**src/rtl/watch2count.sv**
```systemverilog
// Watch time (hr:min:s.ms) to flat millisecond count, start/done handshake, fixed 3-cycle latency.
// Optional `WATCH2COUNT_SATURATE_EN: an out-of-range result saturates count instead of truncating it.
module watch2count #(
    parameter int BITS = 26
) (
    input  logic            clk,
    input  logic            reset,
    input  logic            start,
    input  logic [9:0]      ms,
    input  logic [5:0]      s,
    input  logic [5:0]      min,
    input  logic [3:0]      hr,
    output logic [BITS-1:0] count,
    output logic            busy,
    output logic            done,
    output logic            err,
    output logic            ovf
);

    // 26 bits hold 15:63:63.1023, the largest value the field widths can express.
    localparam int AW = 26;
    typedef logic [AW-1:0] acc_t;

    typedef enum logic [1:0] {
        IDLE,
        HM,
        HMS,
        MSEC
    } state_t;

    state_t          state;
    acc_t            acc;
    logic [9:0]      ms_q;
    logic [5:0]      s_q;
    logic [5:0]      min_q;
    logic [3:0]      hr_q;
    logic            range_err;

    logic            in_err;
    acc_t            r;
    logic [AW+BITS-1:0] r_ext;
    logic            r_ovf;

    always_comb begin
        in_err = (ms > 10'd999) || (s > 6'd59) || (min > 6'd59);
        // acc*1000 as acc*1024 - acc*16 - acc*8
        r      = (acc << 10) - (acc << 4) - (acc << 3) + acc_t'(ms_q);
        r_ext  = {{BITS{1'b0}}, r};
        r_ovf  = |(r_ext >> BITS);
    end

    // NOTE: every register here is updated with <= so that all stages read the
    // values from before the edge; blocking assignments would chain the stages.
    always_ff @(posedge clk or posedge reset) begin
        if (reset) begin
            state     <= IDLE;
            acc       <= '0;
            ms_q      <= '0;
            s_q       <= '0;
            min_q     <= '0;
            hr_q      <= '0;
            range_err <= 1'b0;
            count     <= '0;
            busy      <= 1'b0;
            done      <= 1'b0;
            err       <= 1'b0;
            ovf       <= 1'b0;
        end else begin
            done <= 1'b0;
            case (state)
                IDLE: begin
                    if (start) begin
                        ms_q      <= ms;
                        s_q       <= s;
                        min_q     <= min;
                        hr_q      <= hr;
                        range_err <= in_err;
                        busy      <= 1'b1;
                        state     <= HM;
                    end
                end
                HM: begin
                    acc   <= (acc_t'(hr_q) << 6) - (acc_t'(hr_q) << 2) + acc_t'(min_q);
                    state <= HMS;
                end
                HMS: begin
                    acc   <= (acc << 6) - (acc << 2) + acc_t'(s_q);
                    state <= MSEC;
                end
                MSEC: begin
                    done  <= 1'b1;
                    busy  <= 1'b0;
                    err   <= range_err;
                    state <= IDLE;
                    // A rejected conversion leaves the previous count visible.
                    if (range_err) begin
                        ovf <= 1'b0;
                    end else begin
                        ovf <= r_ovf;
`ifdef WATCH2COUNT_SATURATE_EN
                        count <= r_ovf ? {BITS{1'b1}} : r_ext[BITS-1:0];
`else
                        count <= r_ext[BITS-1:0];
`endif
                    end
                end
                default: state <= IDLE;
            endcase
        end
    end

endmodule

```
**config.mk**
```make
export PLATFORM = asap7
export DESIGN_NAME = watch2count
export DESIGN_NICKNAME = d
export VERILOG_FILES = /design/src/rtl/watch2count.sv
export SDC_FILE = /design/constraint.sdc
export NUM_CORES = 1
export LEC_CHECK = 0
export BUFFER_PORTS_ARGS = -buffer_cell BUFx2_ASAP7_75t_R
export CORE_MARGIN = 1.2
export CORE_UTILIZATION = 63
export CORNER = TC
export DETAILED_ROUTE_END_ITERATION = 7
export HOLD_SLACK_MARGIN = 6.0
export PLACE_DENSITY = 0.85
export SLEW_MARGIN = 20
export SYNTH_ARGS = -nofsm -noshare
export SYNTH_HDL_FRONTEND = slang
export SYNTH_SLANG_ARGS = --single-unit
```
**constraint.sdc**
```tcl
# times in ps, capacitances in fF
create_clock -name clk -period 1010 [get_ports clk]
set_input_delay 151.5 -clock clk [delete_from_list [all_inputs] [get_ports clk]]
set_output_delay 151.5 -clock clk [all_outputs]
set_load 10 [all_outputs]
```
==> summary.md, run 1 <==
| Metric | Value |
|---|---|
| Nets | approximately 900 |
| Drt wl/cell | 1.93 um |
| Number of global-route vias before repair | 6505 |
| Critical path start-end classification | reg2reg |
| # diodes | 0 |
| Worst setup EP type | flip-flop |
| Final Max Slew Viols | 0 |
| Synth Area per Inst | 0.135 um^2 |
| DR iter-0 viols | 244 |
| Fin. Hold Viols | 0 |
| Vias per std cell | 7.17 |
| Setup bufs post-CTS | 0 |
| Status | finished, final reports clean |
| Initial core utilization | 65.1% |
| Warnings from Yosys | 1 |
| Clk Latency, worst-skew pair | 66 ps |
| Ys async rst share | between 90% and 100% |
| Row cnt | 45 |
| First-pass GRT wire length | between 3 and 4 mm |
| CTS buffer count | 9 |
| Total number of vias | 6738 |
| CTS Hold Bufs | 0 |
| Max Clock Freq | between 1500 and 2000 MHz |
| First-pass DRT Iterations | 6 |
| RSZ-0062 raised after global routing | no |
| Post-layout min period | ~550 ps |
| CP Data Arrival Time | between 600 and 700 ps |
| I/O Buffers | 57 |
| Post-cts resize count | 0 |
| Placed wire-length estimate | 1.42 mm |
| CP required | around 1100 ps |
| Area Growth Syn to Fin | 10.2% |
| Commonest non-fill, non-tap cell in the layout | INVx1 |
| Post-Syn Area | 98.2 um^2 |
| Ports | 59 |
| Clock H-tree levels | 3 |
| Synth Instances | 727 |
| Seq cells post-synth | 81 |
| Sink Count | 81 |
| Rel. slew slack | 48.5% |
| Global placement routability congestion | 0.583 |
| Final period utilization | 54.9% |
| Die W | 14.9 um |
| Die area | 222 um^2 |
| Chip height | 14.9 um |
| Post-synth cell types | 37 |
| Proportion of layout cells with a drive suffix above 1 | 42.4% |
| Register area share after synthesis | 31.3% |
| Min-delay worst type | reg2reg |
| Clk slew on worst S/H paths | ~26 ps |
| Most frequent cells in the layout | INVx1, DFFASRHQNx1, TIEHIx1 |
| Least-Margin Pin Slew | about 160 ps |
| Max cap viols | 0 |
| Routed WL | 1.82 mm |
| Pin count of the biggest net entering global routing | between 50 and 60 |
| DRC Markers | 0 |
| Ys flop type | DFFASRHQNx1 |
| CTS tree | done |
| Final setup viols | 0 |
| CORE AREA | 151 um^2 |
| Clock buffer depth | 2 |
| CTS root buf | BUFx4 |
| CP startpoint kind | flip-flop |
| Fin Setup TNS | 0 ps |
| ANT nets after route | 0 |
| Global route overflow | 0 |
| Crit Path Max Fanout | 13 |
| Global-route usage over all layers | 10.1% |
| Clk_skew | 4.29 ps |
==> synthesized netlist by cell type (7+ instances only) <==
cell | count | area (um^2)
AND2x2 | 55 | 4.81
MAJx2 | 26 | 3.41
AO221x1 | 12 | 1.75
BUFx2 | 25 | 1.82
XNOR2x2 | 43 | 6.90
FAx1 | 25 | 5.10
AO21x1 | 57 | 4.99
AND3x1 | 15 | 1.31
INVx1 | 83 | 3.63
XOR2x2 | 42 | 6.74
OAI21x1 | 7 | 0.816
OA211x2 | 21 | 2.45
DFFASRHQNx1 | 81 | 30.7
AOI21x1 | 11 | 1.28
OR3x1 | 7 | 0.612
NOR2x1 | 15 | 1.31
AO22x1 | 9 | 1.18
OA21x2 | 64 | 6.53
NAND2x1 | 62 | 5.42
OR2x2 | 18 | 1.57
==> logic make-up after synthesis <==
kind of cell	count (synthesis)	share of synthesized area [%]
fa+ha+maj	51	8.67
compound gates	203	22.7
xor+xnor	88	14.4
buf+inv	121	6.65
simple gates	181	16.3
flops	81	31.3
other cells	2	0.0891
==> sequential cells by signal (all words and copies together) (netlist names) <==
| name | cells |
|---|---|
| ms_q | 10 |
| hr_q | 4 |
| count | 26 |
| min_q | 6 |
| s_q | 6 |
| err | 1 |
| done | 1 |
| busy | 1 |
| range_err | 1 |
| acc | 23 |
| state | 2 |
==> layer usage <==
metal	wire length (um)	global-route usage [%]
M5	38	2.47
M7	0	0
M4	139	1.90
M2	620	20.5
M3	1020	23.4
M6	0	0
==> critical path: stages, from the launching register on <==
cell and delay, ps:
DFFASRHQNx1 85, INVx1 65, FAx1 114, XOR2x2 51, AND2x2 24, AO221x1 32
AO32x1 41, AO221x1 37, AO221x1 33, XOR2x2 33, OA21x2 20
==> area by class of cell <==
type	count	area [um^2]
Clock inverter	2	0.408
Clock buffer	14	1.65
Tap cell	90	2.62
Sequential cell	81	30.7
Fill cell	786	42.7
Timing Repair Buffer	60	4.42
Inverter	88	3.94
Multi-Input combinational cell	523	60.9
Tie cell	82	3.59
==> final timing paths <==
check,start,endpoint,slack (ps),cells past startpoint
hold / removal,busy,busy,59,1
setup reg to reg,acc[0],count[22],456,10
min in group asynchronous,reset,count[2],107,2
max in group asynchronous,reset,s_q[1],758,3
hold reg to reg,busy,busy,59,1
setup / recovery,acc[0],count[22],456,10
==> stage by stage <==
| step | setup slack [ps] | instances | area, um^2 | hold WS (ps) | utilization (%) |
|---|---|---|---|---|---|
| 2_1_floorplan | 514 | 807 | 102 | 55.2 | - |
| 3_3_place_gp | 475 | 924 | 106 | 57.0 | 70.4 |
| 3_5_place_dp | 462 | 924 | 106 | 60.1 | 70.4 |
| 4_1_cts | 458 | 940 | 108 | 59.3 | 71.7 |
| 5_1_grt | 445 | 940 | 108 | 61.8 | 71.7 |
| 6_report | 456 | 940 | 108 | 59.3 | 71.7 |
Power of run 1 is left out: the tool's default activity adds up to more than one toggle a clock period on the data nets, which glitch-free logic cannot reach.
==> run 2: changes to the inputs <==
--- a/config.mk
+++ b/config.mk
@@ -5,13 +5,14 @@
 export SDC_FILE = /design/constraint.sdc
 export NUM_CORES = 1
 export LEC_CHECK = 0
+export ABC_AREA = 1
 export BUFFER_PORTS_ARGS = -buffer_cell BUFx2_ASAP7_75t_R
 export CORE_MARGIN = 1.2
-export CORE_UTILIZATION = 63
+export CORE_UTILIZATION = 62
 export CORNER = TC
 export DETAILED_ROUTE_END_ITERATION = 7
 export HOLD_SLACK_MARGIN = 6.0
-export PLACE_DENSITY = 0.85
+export PLACE_DENSITY = 0.84
 export SLEW_MARGIN = 20
 export SYNTH_ARGS = -nofsm -noshare
 export SYNTH_HDL_FRONTEND = slang
==> constraint.sdc (replaced) <==
# times in ps, capacitances in fF
create_clock -name clk -period 540 [get_ports clk]
set_input_delay 81 -clock clk [delete_from_list [all_inputs] [get_ports clk]]
set_output_delay 81 -clock clk [all_outputs]
set_load 10 [all_outputs]
==> run 2 against run 1 <==
Effect of this change: sequential share of layout area fell by 1.1 points; register-to-register slack lost 390 ps; die area up 3.6%; first-iteration DRC count is 56% lower; critical endpoint is now count[24].
==> summary.md, run 2 <==
| Metric | Value |
|---|---|
| Routed WL | 1.75 mm (-3.5%) |
| Ys flop type | DFFASRHQNx1 |
| Top cells by count, synth | INVx1, NOR2x1, AO21x1 |
| Worst setup EP type | flip-flop |
| Most frequent cell after synthesis | INVx1 |
| Least-Margin Pin Slew | 166 ps (+1.45 ps) |
| First-pass GRT wire length | 2.92 mm (-2.9%) |
| Commonest non-fill, non-tap cell in the layout | INVx1 |
| Max Clock Freq | 2090 MHz (+16%) |
| # diodes | 0 (unchanged) |
| CORE AREA | 158 um^2 (+4.4%) |
| Area Growth Syn to Fin | 11.8% |
| Nets | 984 (+9.5%) |
| Min-delay worst type | in2reg |
| Row cnt | 46 (+2.2%) |
| M2 Routed Length | 662 um (+6.8%) |
| Largest Register | count |
| Clock buffer depth | 2 (unchanged) |
| Drt wl/cell | 1.71 um (-12%) |
| Status | finished, final reports clean |
| CTS tree | done |
| ANT nets after route | 0 (unchanged) |
| DRC Markers | 0 (unchanged) |
| Critical path start-end classification | reg2reg |
| Global placement routability congestion | 0.587 (+0.62%) |
| Max cap viols | 0 (unchanged) |
| Final period utilization | 88.5% (+34 points) |
| CP Data Arrival Time | 527 ps (-76 ps) |
| Crit Path Max Fanout | 8 (-5) |
| Fin. Hold Viols | 0 (unchanged) |
| CTS Hold Bufs | 0 (unchanged) |
| Clk Latency, worst-skew pair | 67 ps (about the same) |
| I/O Buffers | 57 (unchanged) |
| Global route overflow | 0 (unchanged) |
| Number of global-route vias before repair | 6411 (-1.4%) |
| Synth Instances | 796 (+9.5%) |
| Warnings from Yosys | 1 (unchanged) |
| Top Registers | count x26, acc x23, ms_q x10 |
| Global-route usage over all layers | 9.69% (-0.37 points) |
| Setup bufs post-CTS | 0 (unchanged) |
| Rel. slew slack | 48.0% (-0.45 points) |
| Most frequent cells in the layout | INVx1, NOR2x1, AO21x1 |
| Initial core utilization | 64.0% (-1.1 points) |
| Post-synth cell types | 35 (-5.4%) |
| Sink Count | 81 (unchanged) |
| CTS root buf | BUFx4 |
| Final setup viols | 0 (unchanged) |
| Top cells by area, synth | DFFASRHQNx1, NOR2x1, AO21x1 |
| Pin count of the biggest net entering global routing | 82 (+46%) |
| Post-synth top area cell | DFFASRHQNx1 |
| RSZ-0062 raised after global routing | no |
| Final Max Slew Viols | 0 (unchanged) |
| Die area | 230 um^2 (+3.6%) |
| First-pass DRT Iterations | 3 (-3) |
| Synth Area per Inst | 0.127 um^2 (-6.2%) |
| CP required | 589 ps (-470 ps) |
| Seq cells post-synth | 81 (unchanged) |
| Ys async rst share | 100% (unchanged) |
| CTS buffer count | 9 (unchanged) |
| Yosys top cell area share | 30.4% (-0.82 points) |
| Chip height | 15.2 um (+1.8%) |
| Clock H-tree levels | 3 (unchanged) |
| Total number of vias | 6860 (+1.8%) |
| Proportion of layout cells with a drive suffix above 1 | 27.1% (-15 points) |
| CP startpoint kind | flip-flop |
| Post-Syn Area | 101 um^2 (+2.7%) |
| DR iter-0 viols | 108 (-56%) |
| Clk_skew | 4.77 ps (+0.471 ps) |
| WL M3 | 882 um (-14%) |
| Post-cts resize count | 0 (unchanged) |
| Largest register FFs | 26 (unchanged) |
| Die W | 15.2 um (+1.8%) |
| M4 wire length | 145 um (+4.3%) |
| Placed wire-length estimate | 1.41 mm (-0.79%) |
| Register area share after synthesis | 30.4% (-0.82 points) |
| Vias per std cell | 6.68 (-6.8%) |
| Clk slew on worst S/H paths | 28 ps (+3 ps) |
| Fin Setup TNS | 0 ps (unchanged) |
| Ports | 59 (unchanged) |
| Post-layout min period | 478 ps (-76.3 ps) |
==> run 2: changes by cell type after synthesis, sizes merged, moves of 11 or more <==
cell,change
NAND2,-14
NOR2,+86
OA211,-20
AO21,+36
BUF,-11
INV,+39
MAJ,-16
OAI21,+43
AO22,-11
XNOR2,-23
AOI21,+31
OA21,-43
==> run 2: logic make-up after synthesis <==
kind of cell    after synthesis  share of synthesized area [%]
simple gates                233                           20.8
compound gates              226                           23.7
buf+inv                     149                           7.47
flops                        81                           30.4
xor+xnor                     70                           11.1
fa+ha+maj                    35                           6.36
other cells                   2                         0.0867
==> run 2: stage by stage <==
stage          hold slack, ps  cells  utilization [%]  setup slack, ps  cell area (um^2)
2_1_floorplan            54.8    876                -              106               104
3_3_place_gp             57.8   1009             69.7             77.9               110
3_5_place_dp             57.8   1009             69.7             68.7               110
4_1_cts                  28.3   1025             71.1             63.6               112
5_1_grt                  24.2   1027             71.5             44.9               113
6_report                 29.5   1027             71.5             62.1               113
==> run 2: final cells by class <==
type / instances / area (um^2)
repair buffers: 65 / 5.32
clock inverters: 5 / 0.962
fillers: 842 / 44.8
tie cells: 82 / 3.59
multi-input cells: 564 / 62.5
inverters: 127 / 5.66
well taps: 92 / 2.68
flip-flops and latches: 81 / 30.7
clock buffers: 11 / 1.30
==> run 2: worst max-delay path: stages, from the launching register on <==
cell         delay (ps)
DFFASRHQNx1         107
INVx2                37
FAx1                 96
XOR2x2               61
NAND2x1              18
NOR2x1               23
NAND2x1              14
NOR2x1               12
INVx1                15
AOI21x1              21
NOR2x1               15
NOR2x1               13
OAI21x1              11
NAND2x1              15
==> run 2: worst paths after layout <==
path | depth (start not counted) | from | slack, ps | to
worst max-delay path | 13 | acc[2] | 62 | count[24]
worst min-delay path | 2 | ms[1] | 30 | ms_q[1]
worst max register to register | 13 | acc[2] | 62 | count[24]
worst min register to register | 1 | count[16] | 56 | count[16]
max in group asynchronous | 4 | reset | 433 | acc[13]
min in group asynchronous | 3 | reset | 33 | count[1]
==> run 2: per-layer routing <==
| layer | vias to the layer above | global-route usage [%] | part of all wire [%] |
|---|---|---|---|
| M1 | 2667 | - | - |
| M2 | 3779 | 22.4 | 38 |
| M3 | 356 | 19.9 | 50 |
| M4 | 58 | 2.17 | 8.3 |
| M5 | 0 | 2.81 | 3.6 |
| M6 | 0 | 0 | 0 |
| M7 | - | 0 | 0 |
Power of run 2 is left out for the same reason.
==> run 3: changes to the inputs <==
--- a/config.mk
+++ b/config.mk
@@ -8,12 +8,11 @@
 export ABC_AREA = 1
 export BUFFER_PORTS_ARGS = -buffer_cell BUFx2_ASAP7_75t_R
 export CORE_MARGIN = 1.2
-export CORE_UTILIZATION = 62
+export CORE_UTILIZATION = 63
 export CORNER = TC
 export DETAILED_ROUTE_END_ITERATION = 7
 export HOLD_SLACK_MARGIN = 6.0
-export PLACE_DENSITY = 0.84
-export SLEW_MARGIN = 20
+export PLACE_DENSITY = 0.85
 export SYNTH_ARGS = -nofsm -noshare
 export SYNTH_HDL_FRONTEND = slang
 export SYNTH_SLANG_ARGS = --single-unit
==> constraint.sdc (replaced) <==
# times in ps, capacitances in fF
create_clock -name clk -period 620 [get_ports clk]
set_input_delay 93 -clock clk [delete_from_list [all_inputs] [get_ports clk]]
set_output_delay 93 -clock clk [all_outputs]
set_load 10 [all_outputs]
==> run 3 against run 2 <==
Effect of this change: non-clock buffer count shrank 6; die area shrank 1.3%; utilization shrank 0.36 points; via count is 0.60% lower; critical endpoint unchanged; cell count down 0.58%; sequential share of layout area is 0.37 points higher; worst setup slack better by 75 ps; maximum frequency down 1.1%; cell area down 1.3%; clock skew rose by 0.92 ps.
==> summary.md, run 3 (synthesis gave the netlist of run 2 again) <==
| Metric | Value |
|---|---|
| CTS root buf | BUFx4 |
| CP Data Arrival Time | 530 ps (+3 ps) |
| Final setup viols | 0 (unchanged) |
| Ports | 59 (unchanged) |
| Most frequent cells in the layout | INVx1, NOR2x1, AO21x1 |
| Least-Margin Pin Slew | 245 ps (+78.4 ps) |
| Chip height | 15.1 um (-0.67%) |
| Initial core utilization | 64.6% (+0.55 points) |
| I/O Buffers | 57 (unchanged) |
| Post-layout min period | 483 ps (+5.08 ps) |
| DRC Markers | 0 (unchanged) |
| Worst setup EP type | flip-flop |
| Clk_skew | 5.69 ps (+0.920 ps) |
| First-pass DRT Iterations | 4 (+1) |
| CTS Hold Bufs | 0 (unchanged) |
| Clk Latency, worst-skew pair | 67 ps (about the same) |
| Final period utilization | 77.9% (-11 points) |
| Global-route usage over all layers | 9.96% (+0.27 points) |
| WL M3 | 907 um (+2.8%) |
| Setup bufs post-CTS | 0 (unchanged) |
| Fill cells | 866 (+2.9%) |
| Sink Count | 81 (unchanged) |
| Min-delay worst type | in2reg |
| Proportion of layout cells with a drive suffix above 1 | 26.6% (-0.47 points) |
| Global route overflow | 0 (unchanged) |
| Drt wl/cell | 1.74 um (+2.0%) |
| Placed wire-length estimate | 1.43 mm (+1.6%) |
| Number of global-route vias before repair | 6392 (-0.30%) |
| # diodes | 0 (unchanged) |
| Fin Setup TNS | 0 ps (unchanged) |
| ANT nets after route | 0 (unchanged) |
| Nets | 978 (-0.61%) |
| Post-cts resize count | 0 (unchanged) |
| M4 wire length | 155 um (+6.9%) |
| Commonest non-fill, non-tap cell in the layout | INVx1 |
| CTS buffer count | 9 (unchanged) |
| Crit Path Max Fanout | 8 (unchanged) |
| Critical path start-end classification | reg2reg |
| Pin count of the biggest net entering global routing | 52 (-37%) |
| Clock buffer depth | 2 (unchanged) |
| Final Max Slew Viols | 0 (unchanged) |
| Max cap viols | 0 (unchanged) |
| Status | finished, final reports clean |
| First-pass GRT wire length | 2.99 mm (+2.5%) |
| Rel. slew slack | 23.5% (-24 points) |
| Top Registers | count x26, acc x23, ms_q x10 |
| CP required | 667 ps (+78 ps) |
| M2 Routed Length | 662 um (unchanged) |
| Clk slew on worst S/H paths | 29 ps (about the same) |
| CTS tree | done |
| Total number of vias | 6819 (-0.60%) |
| Die area | 227 um^2 (-1.3%) |
| Die W | 15.1 um (-0.67%) |
| Global placement routability congestion | 0.569 (-3.1%) |
| Routed WL | 1.78 mm (+1.4%) |
| RSZ-0062 raised after global routing | no |
| DR iter-0 viols | 150 (+39%) |
| Area Growth Syn to Fin | 10.3% |
| Fin. Hold Viols | 0 (unchanged) |
| CP startpoint kind | flip-flop |
| CORE AREA | 156 um^2 (-0.85%) |
| Vias per std cell | 6.68 (about the same) |
| Row cnt | 46 (unchanged) |
| Max Clock Freq | 2070 MHz (-1.1%) |
| Clock H-tree levels | 3 (unchanged) |
| Largest Register | count |
| Largest register FFs | 26 (unchanged) |
-- run 3: cell count changes in the layout (fill, tap and decap cells not counted) --
| cell | previous run | this run |
|---|---|---|
| BUFx3 | 6 | 2 |
| INVx6 | 1 | 3 |
| CKINVDCx6p67 | 1 | 0 |
| BUFx16f | 2 | 0 |
| CKINVDCx5p33 | 1 | 0 |
| INVx4 | 0 | 1 |
| BUFx8 | 1 | 0 |
-- run 3: critical path, stage by stage (launching register included) --
cell,delay [ps]
DFFASRHQNx1,107
FAx1,124
NOR2x1,32
INVx1,21
AND2x2,27
AOI22x1,26
INVx1,18
NOR2x1,12
INVx1,16
AOI21x1,22
NOR2x1,15
NOR2x1,13
OAI21x1,11
NAND2x1,16
-- run 3: metrics by stage --
stage / setup slack (ps) / util [%] / hold slack [ps] / cells / area, um^2
finish: 137 / 71.2 / 41.0 / 1021 / 111
global route: 118 / 71.2 / 38.1 / 1021 / 111
CTS: 136 / 71.2 / 39.8 / 1021 / 111
detailed placement: 140 / 70.1 / 57.7 / 1005 / 110
global placement: 155 / 70.1 / 56.9 / 1005 / 110
floorplan: 186 / - / 54.8 / 876 / 104
-- run 3: final cells by class --
cell class | instances | area, um^2 | area share, %
clock buffers | 10 | 1.12 | 1.01
clock inverters | 6 | 0.612 | 0.550
inverters | 127 | 5.66 | 5.09
multi-input cells | 564 | 62.5 | 56.2
flip-flops and latches | 81 | 30.7 | 27.6
well taps | 92 | 2.68 | 2.41
tie cells | 82 | 3.59 | 3.22
repair buffers | 59 | 4.33 | 3.89
-- run 3: final timing paths --
path                       depth (start not counted)   endpoint  slack, ps       from
max                                               13  count[24]        137     acc[4]
min                                                2    hr_q[2]         41      hr[2]
max reg2reg                                       13  count[24]        137     acc[4]
min reg2reg                                        1  count[16]         56  count[16]
max in group asynchronous                          3    acc[19]        407      reset
min in group asynchronous                          2   count[1]         70      reset
-- run 3: layer usage --
layer  track usage [%]  share of wire (%)  vias to the layer above
M7                   0                  0                        -
M6                   0                  0                        0
M5                2.69                3.0                        0
M4                1.70                8.7                       51
M3                20.6                 51                      347
M2                23.4                 37                     3765
M1                   -                  -                     2656
Power of run 3 is left out for the same reason.
